Note: the PDK is modified. The flow below ran on IHP SG13G2 with a modified .lib file, in which the cells' delays, pin capacitances and power were randomly rescaled. The results are therefore not those of the original IHP SG13G2. The other PDK files (.lef, .gds, wire RC) are unchanged.

<file path="src/rtl/des_key_schedule.sv">
// DES key schedule: turns one PC-1-permuted 56-bit key (C0||D0) into the
// sixteen 48-bit round subkeys, streamed over a valid/ready handshake.
// Encrypt order is K1..K16 and decrypt order is K16..K1.
// Optional feature macro: DES_WEAK_KEY_DETECT_EN adds a registered weak_key
// flag that is set when each key half is all zeros or all ones.
module des_key_schedule (
    input  logic        clk,
    input  logic        rst,
    input  logic        start,
    input  logic        e_i,
    input  logic [55:0] key,
    output logic [47:0] subkey,
    output logic [3:0]  subkey_round,
    output logic        subkey_valid,
    input  logic        subkey_ready,
    output logic        busy,
    output logic        done
`ifdef DES_WEAK_KEY_DETECT_EN
    ,
    output logic        weak_key
`endif
);

    typedef enum logic {IDLE, RUN} state_t;

    // PC-2 selection: entry j names the 1-based bit of C||D (bit 1 = MSB)
    // that becomes subkey output bit j+1 (output bit 1 = subkey[47]).
    localparam int unsigned PC2_TABLE [48] = '{
        14, 17, 11, 24,  1,  5,  3, 28, 15,  6, 21, 10,
        23, 19, 12,  4, 26,  8, 16,  7, 27, 20, 13,  2,
        41, 52, 31, 37, 47, 55, 30, 40, 51, 45, 33, 48,
        44, 49, 39, 56, 34, 53, 46, 42, 50, 36, 29, 32
    };

    state_t      state_q;
    logic [27:0] c_q, d_q;
    logic [27:0] c_d, d_d;
    logic [3:0]  round_q;
    logic        dir_q;
    logic        valid_q;
    logic        done_q;
    logic [4:0]  encIdx, decIdx;
    logic        encTwo, decTwo;

    // Rounds 1, 2, 9 and 16 rotate by one position, every other round by two.
    function automatic logic isDoubleShift(input logic [4:0] idx);
        return !(idx == 5'd1 || idx == 5'd2 || idx == 5'd9 || idx == 5'd16);
    endfunction

    function automatic logic [27:0] rotl28(input logic [27:0] x, input logic two);
        return two ? {x[25:0], x[27:26]} : {x[26:0], x[27]};
    endfunction

    function automatic logic [27:0] rotr28(input logic [27:0] x, input logic two);
        return two ? {x[1:0], x[27:2]} : {x[0], x[27:1]};
    endfunction

    function automatic logic [47:0] pc2(input logic [55:0] cd);
        logic [47:0] r;
        r = '0;
        for (int j = 0; j < 48; j++) begin
            r[47-j] = cd[56-PC2_TABLE[j]];
        end
        return r;
    endfunction

    // Next C/D halves for the round after the one being transferred; encrypt
    // steps forward through the left rotations, decrypt undoes them.
    always_comb begin
        encIdx = {1'b0, round_q} + 5'd2;
        decIdx = 5'd16 - {1'b0, round_q};
        encTwo = isDoubleShift(encIdx);
        decTwo = isDoubleShift(decIdx);
        c_d    = dir_q ? rotl28(c_q, encTwo) : rotr28(c_q, decTwo);
        d_d    = dir_q ? rotl28(d_q, encTwo) : rotr28(d_q, decTwo);
    end

    // Control FSM: accept a start in IDLE, then hand out one subkey per transfer.
    always_ff @(posedge clk or posedge rst) begin
        if (rst) begin
            state_q <= IDLE;
            c_q     <= '0;
            d_q     <= '0;
            round_q <= '0;
            dir_q   <= 1'b0;
            valid_q <= 1'b0;
            done_q  <= 1'b0;
        end else begin
            done_q <= 1'b0;
            case (state_q)
                IDLE: begin
                    if (start) begin
                        state_q <= RUN;
                        dir_q   <= e_i;
                        round_q <= '0;
                        valid_q <= 1'b1;
                        if (e_i) begin
                            c_q <= rotl28(key[55:28], 1'b0);
                            d_q <= rotl28(key[27:0], 1'b0);
                        end else begin
                            c_q <= key[55:28];
                            d_q <= key[27:0];
                        end
                    end
                end
                RUN: begin
                    if (valid_q && subkey_ready) begin
                        if (round_q == 4'd15) begin
                            valid_q <= 1'b0;
                            done_q  <= 1'b1;
                            round_q <= '0;
                            state_q <= IDLE;
                        end else begin
                            round_q <= round_q + 4'd1;
                            c_q     <= c_d;
                            d_q     <= d_d;
                        end
                    end
                end
                default: state_q <= IDLE;
            endcase
        end
    end

`ifdef DES_WEAK_KEY_DETECT_EN
    logic weak_q;

    // Advisory weak-key flag, captured together with the key on start.
    always_ff @(posedge clk or posedge rst) begin
        if (rst) begin
            weak_q <= 1'b0;
        end else if (state_q == IDLE && start) begin
            weak_q <= ((key[55:28] == '0) || (key[55:28] == '1)) &&
                      ((key[27:0]  == '0) || (key[27:0]  == '1));
        end
    end

    assign weak_key = weak_q;
`endif

    assign subkey       = pc2({c_q, d_q});
    assign subkey_round = round_q;
    assign subkey_valid = valid_q;
    assign busy         = (state_q == RUN);
    assign done         = done_q;

endmodule

</file>
<file path="config.mk">
export PLATFORM = ihp-sg13g2
export DESIGN_NAME = des_key_schedule
export DESIGN_NICKNAME = d
export VERILOG_FILES = /design/src/rtl/des_key_schedule.sv
export SDC_FILE = /design/constraint.sdc
export NUM_CORES = 1
export LEC_CHECK = 0
export BUFFER_PORTS_ARGS = -buffer_cell sg13g2_buf_2
export CAP_MARGIN = 25
export CORE_ASPECT_RATIO = 0.75
export CORE_UTILIZATION = 32
export DETAILED_ROUTE_END_ITERATION = 10
export LIB_FILES = /design/modified/sg13g2_stdcell_typ_1p20V_25C.lib
export PLACE_DENSITY = 0.56
export SLEW_MARGIN = 20
export SYNTH_ARGS = -nofsm -noshare
export SYNTH_HDL_FRONTEND = slang
export SYNTH_SLANG_ARGS = --single-unit
</file>
<file path="constraint.sdc">
create_clock -name clk -period 3 [get_ports clk]
set_input_delay 0.6 -clock clk [delete_from_list [all_inputs] [get_ports clk]]
set_output_delay 0.6 -clock clk [all_outputs]
set_load 0.1 [all_outputs]
</file>
<file path="ihp-sg13g2_excerpts/config.mk">
# Excerpt of ihp-sg13g2/config.mk
# A value set with ?= is a default, which the design's own settings replace.
export DONT_USE_CELLS += \
sg13g2_lgcp_1 \
sg13g2_sighold \
sg13g2_slgcp_1 \
sg13g2_dfrbp_2
export IO_PLACER_V ?= Metal2
export IO_PLACER_H ?= Metal3
export MIN_ROUTING_LAYER    ?= Metal2
export MAX_ROUTING_LAYER    ?= Metal5
</file>
<file path="ihp-sg13g2_excerpts/tech.lef">
# Excerpt of ihp-sg13g2/lef/sg13g2_tech.lef
LAYER Metal2
  TYPE ROUTING ;
  DIRECTION VERTICAL ;
  PITCH 0.48 ;
  WIDTH 0.20 ;
END Metal2
LAYER Metal3
  TYPE ROUTING ;
  DIRECTION HORIZONTAL ;
  PITCH 0.42 ;
  WIDTH 0.20 ;
END Metal3
LAYER Metal4
  TYPE ROUTING ;
  DIRECTION VERTICAL ;
  PITCH 0.48 ;
  WIDTH 0.20 ;
END Metal4
LAYER Metal5
  TYPE ROUTING ;
  DIRECTION HORIZONTAL ;
  PITCH 0.42 ;
  WIDTH 0.20 ;
END Metal5
# Excerpt of ihp-sg13g2/lef/sg13g2_stdcell.lef
SITE CoreSite
  CLASS CORE ;
  SIZE 0.48 BY 3.78 ;
END CoreSite
</file>
<file path="ihp-sg13g2_excerpts/setRC.tcl">
# Excerpt of ihp-sg13g2/setRC.tcl
# kohm/um and pF/um, for estimates until the routed wires are extracted.
set_layer_rc -layer Metal2 -resistance 2.53519E-03 -capacitance 1.69121E-04
set_layer_rc -layer Metal3 -resistance 1.54329E-03 -capacitance 1.82832E-04
set_layer_rc -layer Metal4 -resistance 6.31424E-04 -capacitance 1.66454E-04
set_layer_rc -layer Metal5 -resistance 6.84051E-04 -capacitance 8.57431E-05
set_wire_rc -signal -resistance 2.07259E-03 -capacitance 1.73072E-04
set_wire_rc -clock -resistance 2.48603E-03 -capacitance 1.44812E-04
</file>
<file path="ihp-sg13g2_excerpts/modified/cells.lib">
/* Modified .lib (not the original IHP SG13G2 values) */
/* An excerpt, not the whole library; the values are the modified ones that the flow read. It holds,
   for a selection of cell families, the type with the most instances after synthesis. Some cells of
   the worst setup path after synthesis are included. Delay tables are given for some arcs of that
   path, cut to the rows and columns near its slews and loads. Of an arc's conditions, only those
   that set its delay on the path are kept. Further tables are examples, with their first few index
   points only. Other cells, attributes and tables are omitted. */
/* /design/modified/sg13g2_stdcell_typ_1p20V_25C.lib (modified) */
library (sg13g2_stdcell_typ_1p20V_25C) {
  delay_model : table_lookup;
  capacitive_load_unit (1,pf);
  leakage_power_unit : "1pW";
  time_unit : "1ns";
  voltage_unit : "1V";
  nom_voltage : 1.2;
  power_lut_template (POWER_7x7ds1) {
    variable_1 : input_transition_time;
    variable_2 : total_output_net_capacitance;
  }
  lu_table_template (TIMING_DELAY_7x7ds1) {
    variable_1 : input_net_transition;
    variable_2 : total_output_net_capacitance;
  }
  power_lut_template (passive_POWER_7x1ds1) {
    variable_1 : input_transition_time;
  }
  cell (sg13g2_a21o_2) {
    area : 14.5152;
    pin (X) {
      direction : "output";
      function : "((A1*A2)+B1)";
      timing () {
        related_pin : "A2";
        timing_sense : positive_unate;
        timing_type : combinational;
        when : "!B1";
        cell_rise (TIMING_DELAY_7x7ds1) {
          index_1 ("0.0186, 0.0966, 0.174");
          index_2 ("0.001, 0.0468");
          values ( \
            "0.113494, 0.210944", \
            "0.156437, 0.254641", \
            "0.18865, 0.288619" \
          );
        }
      }
    }
    pin (A1) {
      direction : "input";
      capacitance : 0.00376835;
    }
    pin (A2) {
      direction : "input";
      capacitance : 0.00376009;
    }
    pin (B1) {
      direction : "input";
      capacitance : 0.00357309;
    }
  }
  cell (sg13g2_a21oi_1) {
    area : 9.072;
    cell_leakage_power : 100.74;
    pin (Y) {
      direction : "output";
      function : "!((A1*A2)+B1)";
    }
    pin (A1) {
      direction : "input";
      capacitance : 0.0039181;
    }
    pin (A2) {
      direction : "input";
      capacitance : 0.00396434;
    }
    pin (B1) {
      direction : "input";
      capacitance : 0.00374178;
    }
  }
  cell (sg13g2_and2_1) {
    area : 9.072;
    pin (X) {
      direction : "output";
      function : "(A*B)";
      timing () {
        related_pin : "A";
        timing_sense : positive_unate;
        timing_type : combinational;
        cell_rise (TIMING_DELAY_7x7ds1) {
          index_1 ("0.0186, 0.0966");
          index_2 ("0.001, 0.0234");
          values ( \
            "0.0649715, 0.13238", \
            "0.0965175, 0.16488" \
          );
        }
      }
    }
    pin (A) {
      direction : "input";
      capacitance : 0.0030765;
    }
    pin (B) {
      direction : "input";
      capacitance : 0.00306871;
    }
  }
  cell (sg13g2_and4_1) {
    area : 14.5152;
    cell_leakage_power : 85.069;
    pin (X) {
      direction : "output";
      function : "(A*B*C*D)";
    }
    pin (A) {
      direction : "input";
      capacitance : 0.00286742;
    }
    pin (B) {
      direction : "input";
      capacitance : 0.00301991;
    }
    pin (C) {
      direction : "input";
      capacitance : 0.00301434;
    }
    pin (D) {
      direction : "input";
      capacitance : 0.00302397;
    }
  }
  cell (sg13g2_buf_1) {
    area : 7.2576;
    cell_leakage_power : 73.9124;
    pin (X) {
      direction : "output";
      function : "A";
      internal_power () {
        related_pin : "A";
        rise_power (POWER_7x7ds1) {
          index_1 ("0.0186, 0.0966");
          index_2 ("0.001, 0.0234, 0.039");
          values ( \
            "0.0104002, 0.0111464, 0.0111273", \
            "0.00990635, 0.010518, 0.0106578" \
          );
        }
      }
    }
    pin (A) {
      direction : "input";
      capacitance : 0.00316875;
    }
  }
  cell (sg13g2_buf_8) {
    area : 23.5872;
    pin (X) {
      direction : "output";
      function : "A";
      timing () {
        related_pin : "A";
        timing_sense : positive_unate;
        timing_type : combinational;
        cell_rise (TIMING_DELAY_7x7ds1) {
          index_1 ("0.0186, 0.0966");
          index_2 ("0.001, 0.1872");
          values ( \
            "0.054753, 0.126137", \
            "0.0918049, 0.164341" \
          );
        }
      }
    }
    pin (A) {
      direction : "input";
      capacitance : 0.0119921;
    }
  }
  cell (sg13g2_dfrbpq_1) {
    area : 48.9888;
    cell_leakage_power : 490.095;
    pin (Q) {
      direction : "output";
      function : "IQ";
      timing () {
        related_pin : "CLK";
        timing_sense : non_unate;
        timing_type : rising_edge;
        cell_rise (TIMING_DELAY_7x7ds1) {
          index_1 ("0.0186, 0.0966");
          index_2 ("0.0648, 0.108");
          values ( \
            "0.495011, 0.670737", \
            "0.55073, 0.726572" \
          );
        }
      }
    }
    pin (CLK) {
      direction : "input";
      capacitance : 0.00335131;
      internal_power () {
        rise_power (passive_POWER_7x1ds1) {
          index_1 ("0.0186, 0.0966, 0.174");
          values ( \
            "0.0206575, 0.0199351, 0.0199845" \
          );
        }
      }
    }
    pin (D) {
      direction : "input";
      capacitance : 0.00171774;
    }
    pin (RESET_B) {
      direction : "input";
      capacitance : 0.00615486;
    }
    ff (IQ,IQN) {
      clear : "RESET_B'";
      clocked_on : "CLK";
      next_state : "D";
    }
  }
  cell (sg13g2_inv_1) {
    area : 5.4432;
    cell_leakage_power : 34.6518;
    pin (Y) {
      direction : "output";
      function : "!(A)";
      timing () {
        related_pin : "A";
        timing_sense : negative_unate;
        timing_type : combinational;
        cell_rise (TIMING_DELAY_7x7ds1) {
          index_1 ("0.0186, 0.0966");
          index_2 ("0.001, 0.0234");
          values ( \
            "0.0201534, 0.083199", \
            "0.0390367, 0.124831" \
          );
        }
      }
    }
    pin (A) {
      direction : "input";
      capacitance : 0.00329757;
    }
  }
  cell (sg13g2_mux2_1) {
    area : 18.144;
    cell_leakage_power : 189.681;
    pin (X) {
      direction : "output";
      function : "(!S*A0)+(S*A1)";
      timing () {
        related_pin : "S";
        timing_sense : negative_unate;
        timing_type : combinational;
        when : "(A0 * !A1)";
        cell_fall (TIMING_DELAY_7x7ds1) {
          index_1 ("0.0186, 0.0966");
          index_2 ("0.001, 0.0234");
          values ( \
            "0.173259, 0.255855", \
            "0.21499, 0.297496" \
          );
        }
      }
      internal_power () {
        related_pin : "S";
        rise_power (POWER_7x7ds1) {
          index_1 ("0.0186, 0.0966, 0.174");
          index_2 ("0.001, 0.0234, 0.039");
          values ( \
            "0.0162474, 0.0169287, 0.0169779", \
            "0.0160839, 0.0167306, 0.0168352", \
            "0.0160281, 0.0165481, 0.0166583" \
          );
        }
      }
    }
    pin (A0) {
      direction : "input";
      capacitance : 0.00300299;
    }
    pin (A1) {
      direction : "input";
      capacitance : 0.00311538;
    }
    pin (S) {
      direction : "input";
      capacitance : 0.00545433;
    }
  }
  cell (sg13g2_nand3_1) {
    area : 9.072;
    cell_leakage_power : 75.8508;
    pin (Y) {
      direction : "output";
      function : "!(A*B*C)";
      timing () {
        related_pin : "A";
        timing_sense : negative_unate;
        timing_type : combinational;
        cell_rise (TIMING_DELAY_7x7ds1) {
          index_1 ("0.0186, 0.0966, 0.174");
          index_2 ("0.001, 0.0234");
          values ( \
            "0.0212634, 0.0741914", \
            "0.0409142, 0.109865", \
            "0.0506653, 0.138214" \
          );
        }
      }
    }
    pin (A) {
      direction : "input";
      capacitance : 0.00299496;
    }
    pin (B) {
      direction : "input";
      capacitance : 0.00312987;
    }
    pin (C) {
      direction : "input";
      capacitance : 0.00309834;
    }
  }
  cell (sg13g2_nor2_1) {
    area : 7.2576;
    cell_leakage_power : 75.4604;
    pin (Y) {
      direction : "output";
      function : "!(A+B)";
      timing () {
        related_pin : "A";
        timing_sense : negative_unate;
        timing_type : combinational;
        cell_rise (TIMING_DELAY_7x7ds1) {
          index_1 ("0.0186, 0.0966, 0.174");
          index_2 ("0.001, 0.0234");
          values ( \
            "0.0549517, 0.226521", \
            "0.0859499, 0.267292", \
            "0.102793, 0.302867" \
          );
        }
      }
    }
    pin (A) {
      direction : "input";
      capacitance : 0.00462183;
    }
    pin (B) {
      direction : "input";
      capacitance : 0.00443697;
    }
  }
  cell (sg13g2_o21ai_1) {
    area : 9.072;
    cell_leakage_power : 91.1808;
    pin (Y) {
      direction : "output";
      function : "!((A1+A2)*B1)";
      timing () {
        related_pin : "A1";
        timing_sense : negative_unate;
        timing_type : combinational;
        cell_rise (TIMING_DELAY_7x7ds1) {
          index_1 ("0.0186, 0.0966");
          index_2 ("0.001, 0.0234, 0.039");
          values ( \
            "0.0721888, 0.241517, 0.357463", \
            "0.102976, 0.276515, 0.392766" \
          );
        }
      }
    }
    pin (A1) {
      direction : "input";
      capacitance : 0.00397843;
    }
    pin (A2) {
      direction : "input";
      capacitance : 0.00394191;
    }
    pin (B1) {
      direction : "input";
      capacitance : 0.00378736;
    }
  }
  cell (sg13g2_or2_1) {
    area : 9.072;
    cell_leakage_power : 101.108;
    pin (X) {
      direction : "output";
      function : "(A+B)";
      timing () {
        related_pin : "A";
        timing_sense : positive_unate;
        timing_type : combinational;
        cell_rise (TIMING_DELAY_7x7ds1) {
          index_1 ("0.0186, 0.0966");
          index_2 ("0.001, 0.0234, 0.039");
          values ( \
            "0.0580577, 0.126011, 0.170747", \
            "0.0963363, 0.164829, 0.209619" \
          );
        }
      }
    }
    pin (A) {
      direction : "input";
      capacitance : 0.00261688;
    }
    pin (B) {
      direction : "input";
      capacitance : 0.00243495;
    }
  }
  cell (sg13g2_xor2_1) {
    area : 14.5152;
    cell_leakage_power : 149.702;
    pin (X) {
      direction : "output";
      function : "(A^B)";
      timing () {
        related_pin : "A";
        timing_sense : non_unate;
        timing_type : combinational;
        cell_rise (TIMING_DELAY_7x7ds1) {
          index_1 ("0.0186, 0.0966");
          index_2 ("0.001, 0.0234, 0.039");
          values ( \
            "0.0634243, 0.20592, 0.303516", \
            "0.0943268, 0.241668, 0.339581" \
          );
        }
      }
    }
    pin (A) {
      direction : "input";
      capacitance : 0.00586018;
    }
    pin (B) {
      direction : "input";
      capacitance : 0.00523832;
    }
  }
}
</file>
The following results are with the modified .lib, not the original.
---- The excerpt's cells in the synthesized netlist ----
cells by type
  cell type         number  total area (um^2)
  mux2_1            166     3011.9
  buf_1             87      631.4
  dfrbpq_1          64      3135.3
  o21ai_1           63      571.5
  nand3_1           62      562.5
  inv_1             60      326.6
  a21oi_1           57      517.1
  nor2_1            7       50.8
  buf_8             6       141.5
  xor2_1            3       43.5
  a21o_2            1       14.5
  and4_1            1       14.5
  and2_1            1       9.1
  or2_1             1       9.1
  other types (13)  151     1549.5
  all cells         730     10588.8

---- Worst setup path after synthesis, arc by arc ----
Ideal clock, no wire load.
start of the path
  path type ............................... register -> register
  launch clock arrival .................... 0.0000 ns
arc by arc
  cell type  timing arc  edge in and out  input transition (ns)  fanout  load capacitance (pF)  arc delay (ns)  output arrival (ns)
  dfrbpq_1   CLK -> Q    rise -> rise     0.0000                 2       0.1054                 0.6469          0.6469
  buf_4      A -> X      rise -> rise     0.6348                 8       0.0348                 0.2775          0.9244
  and2_1     A -> X      rise -> rise     0.0732                 1       0.0032                 0.0938          1.0181
  buf_1      A -> X      rise -> rise     0.0461                 5       0.0181                 0.1095          1.1276
  a21o_2     A2 -> X     rise -> rise     0.0814                 2       0.0176                 0.1836          1.3112
  buf_8      A -> X      rise -> rise     0.0742                 10      0.0617                 0.1047          1.4160
  buf_8      A -> X      rise -> rise     0.0448                 10      0.0531                 0.0873          1.5032
  mux2_1     S -> X      rise -> fall     0.0397                 1       0.0039                 0.1953          1.6985
  a21oi_1    A2 -> Y     fall -> rise     0.0480                 1       0.0037                 0.1030          1.8015
  a21o_1     A2 -> X     rise -> rise     0.0822                 1       0.0017                 0.1436          1.9451
at the end point
  arrival ................................. 1.9451 ns
  required time ........................... 2.8249 ns
  slack ................................... 0.8798 ns

The following results are with the modified .lib, not the original.
==> results.md <==
* Run status: finished with violations
* Failing checks: max-fanout violations
* Worst path required time at around 3200 ps
* Reg2reg start: subkey_round[0]
* Max VDD drop at 11.0 mV
* Tap cells at 0
* # rows at 41
* Final wirelength at about 25000 µm
* Fmax at 452 MHz
* Syn Std Cell Area at 10600 µm²
* Postcts setup bufs at 0
* Path type of the worst min-delay path: input pin to flip-flop
* Post-CTS Hold Fix Bufs at 0
* Detailed placement HPWL at 20100 µm
* CTS Buf Count at 17
* Initial detailed-routing violation count at 203
* Placer Congestion at 0.516
* Mean Syn Cell Area at 14.5 µm²
* Worst path max stage delay at 390 ps
* First-pass GRT wire length at between 30000 and 40000 µm
* Cells along the critical path: buf_1 > and3_1 > a22oi_1 > nand2_1 > buf_1 > buf_2 > buf_1 > a21oi_1 > a21o_1
* GRT Util Overall at 7.14%
* Total grt overflow at 0
* Initial antenna violation count at 0
* Die width at between 200 and 250 µm
* RSZ-0062 raised after global routing: false
* Finished Core Util at 37.2%
* Via density at 6.17
* Buffers & Inverters on Critical Path at 4
* Reg-to-reg slack, setup at between 700 and 800 ps
* Delay-heaviest family, CP: compound AO/OA/AOI/OAI gates
* Clk_skew at 6.86 ps
* Setup tns final at 0 ps
* Diodes inserted at 0
* Synth top area share at 29.6%
* Largest area contributor in the netlist: dfrbpq_1
* Port bufs at 115
* Max_cap viols at 0
* Clock tree from TritonCTS: built
* Die area at 47200 µm²
* CP max-delay cell: a22oi_1
* Clock transition at the registers of the reported paths at around 30 ps
* Distinct cells, synth at 27
* Synthesis-to-finish area growth at 14.1%
* # IOs at 116
* Worst Setup Start Kind: flip-flop
* Die Y at 193 µm
* Worst-Margin Slew at roughly 480 ps
* Core box area at 32500 µm²
* Remaining DRCs at 0
* Hold Path Depth at 3
* Hold EP: subkey_valid
* Final worst path period share at 73.7%
* Critical path capture point type: flip-flop
* Synth Net Count at 791
* Clk sinks at 64
* Drt pass-1 iters at 4
* Final setup viols at 0
* HP Start: start
* Root Driver: buf_8
* Sequential-to-total area share from yosys stat at roughly 30%
* Hold Vio Cnt, Final at 0
* CP max FO at 7
* Synth Register Bits at 64
* Initial Util at 32.6%
* Via count at 5222
* Share of layout cells above drive strength 1 at 16.1%
* Pin count of the biggest net entering global routing at 17
* Number of global-route vias before repair at just under 6000
* Arr. time, crit path at about 2400 ps
* Synth area leaders: dfrbpq_1, mux2_1, a21o_1
* Static Leak at 879 nW
* Cts repair resizes at 0
* Ys Warns at 1
* Cells after Synth at 730
* Crit path kind: flip-flop to flip-flop
* Layout net count at 909
* Post-DRT Antenna Nets at 0
* Min Tclk post-route at 2210 ps
* Worst r2r path cells at 9
* Most used cell along the critical path: buf_1
* Slew Viols, Final at 0
* Clock Tree Buf Depth at 2
* Htree depth at 4
* WHS at 490 ps
* Wire per inst at 29.8 µm
* Max-fanout violation count at 1
* Clock Latency Late Sink at 340 ps
* Relative slew margins at 80.9%
* R2r endpoint: c_q[11]
* PwrDens at roughly 890 nW/µm²
-- layer usage --
metal	vias to the layer above	track usage, %	wire length [µm]
Metal3	36	12.7	12500
Metal1	2770	-	-
Metal5	-	0	0
Metal4	0	0	220
Metal2	2416	16.2	12500
-- placed cells by master (no fill, tap or decap) --
| cell type | n |
|---|---|
| a21o_1 | 56 |
| a21o_2 | 1 |
| a21oi_1 | 57 |
| a221oi_1 | 1 |
| a22oi_1 | 1 |
| and2_1 | 1 |
| and3_1 | 1 |
| and4_1 | 1 |
| buf_1 | 92 |
| buf_16 | 16 |
| buf_2 | 117 |
| buf_8 | 1 |
| dfrbpq_1 | 64 |
| inv_1 | 60 |
| mux2_1 | 166 |
| nand2_1 | 59 |
| nand2b_1 | 5 |
| nand3_1 | 62 |
| nand4_1 | 2 |
| nor2_1 | 7 |
| nor2b_1 | 1 |
| nor3_1 | 6 |
| nor4_1 | 1 |
| nor4_2 | 1 |
| o21ai_1 | 63 |
| or2_1 | 1 |
| xor2_1 | 3 |
-- registers in the layout, summed over array words and instances (netlist names) --
signal	count
busy	1
c_q	28
subkey_round	4
done	1
dir_q	1
subkey_valid	1
d_q	28
-- how the worst max path moves through the flow --
| stage | start | endpoint | slack, ps | depth (start not counted) |
|---|---|---|---|---|
| final | subkey_round[0] | c_q[11] | 790 | 9 |
| after global routing | subkey_round[0] | c_q[10] | 540 | 9 |
| after CTS | subkey_round[0] | c_q[11] | 730 | 9 |
| after detailed placement | start | c_q[11] | 610 | 9 |
| after global placement | start | c_q[13] | 680 | 9 |
| after floorplan | rst | busy | 660 | 1 |
-- cell type report --
class | instances | area [µm²]
repair buffers | 209 | 1730
multi-input cells | 496 | 6150
inverters | 60 | 327
clock buffers | 17 | 749
fillers | 2153 | 20400
flip-flops and latches | 64 | 3140
-- per-stage QoR --
stage	setup WS [ps]	instances	power [mW]	instance area, µm²
final	788	846	10.7	12100
after floorplan	662	730	8.25	10600
after CTS	734	846	10.7	12100
after global routing	536	846	11.1	12100
after global placement	684	829	8.87	11300
after detailed placement	607	829	8.85	11300
-- cell usage after synthesis --
| master | count |
|---|---|
| inv_1 | 60 |
| dfrbpq_1 | 64 |
| nor2_1 | 7 |
| nand3_1 | 62 |
| and3_1 | 1 |
| nand4_1 | 2 |
| buf_1 | 87 |
| nor4_1 | 1 |
| mux2_1 | 166 |
| or2_1 | 1 |
| a21o_1 | 56 |
| xor2_1 | 3 |
| nor2b_1 | 1 |
| nand2_1 | 59 |
| buf_4 | 10 |
| o21ai_1 | 63 |
| nor4_2 | 1 |
| a21o_2 | 1 |
| and2_1 | 1 |
| and4_1 | 1 |
| buf_8 | 6 |
| a22oi_1 | 1 |
| buf_2 | 7 |
| a221oi_1 | 1 |
| nor3_1 | 6 |
| a21oi_1 | 57 |
| nand2b_1 | 5 |
-- worst register-to-register path: cells and delay by family, from the launching register on --
kind	cells	stage delay (ps)
AO/OA/AOI/OAI	3	680
buffers and inverters	4	660
flip-flops	1	330
AND/OR/NAND/NOR	2	380
-- where the power goes --
group	internal, mW	switching (mW)	total [mW]
Clock	1.47	0.400	1.87
Sequential	3.26	0.187	3.44
Combinational	2.60	2.78	5.39
Total	7.33	3.37	10.7
-- cell families (layout without fill, tap and decap cells) --
logic type / count (synthesis) / after routing / synth area share [%]
AND/OR/NAND/NOR: 148 / 148 / 11.8
multiplexers: 166 / 166 / 28.4
AO/OA/AOI/OAI: 179 / 179 / 17.4
flip-flops: 64 / 64 / 29.6
XOR/XNOR: 3 / 3 / 0.411
buffers and inverters: 170 / 286 / 12.4
Note: power is estimated with default switching activity, not from simulation.
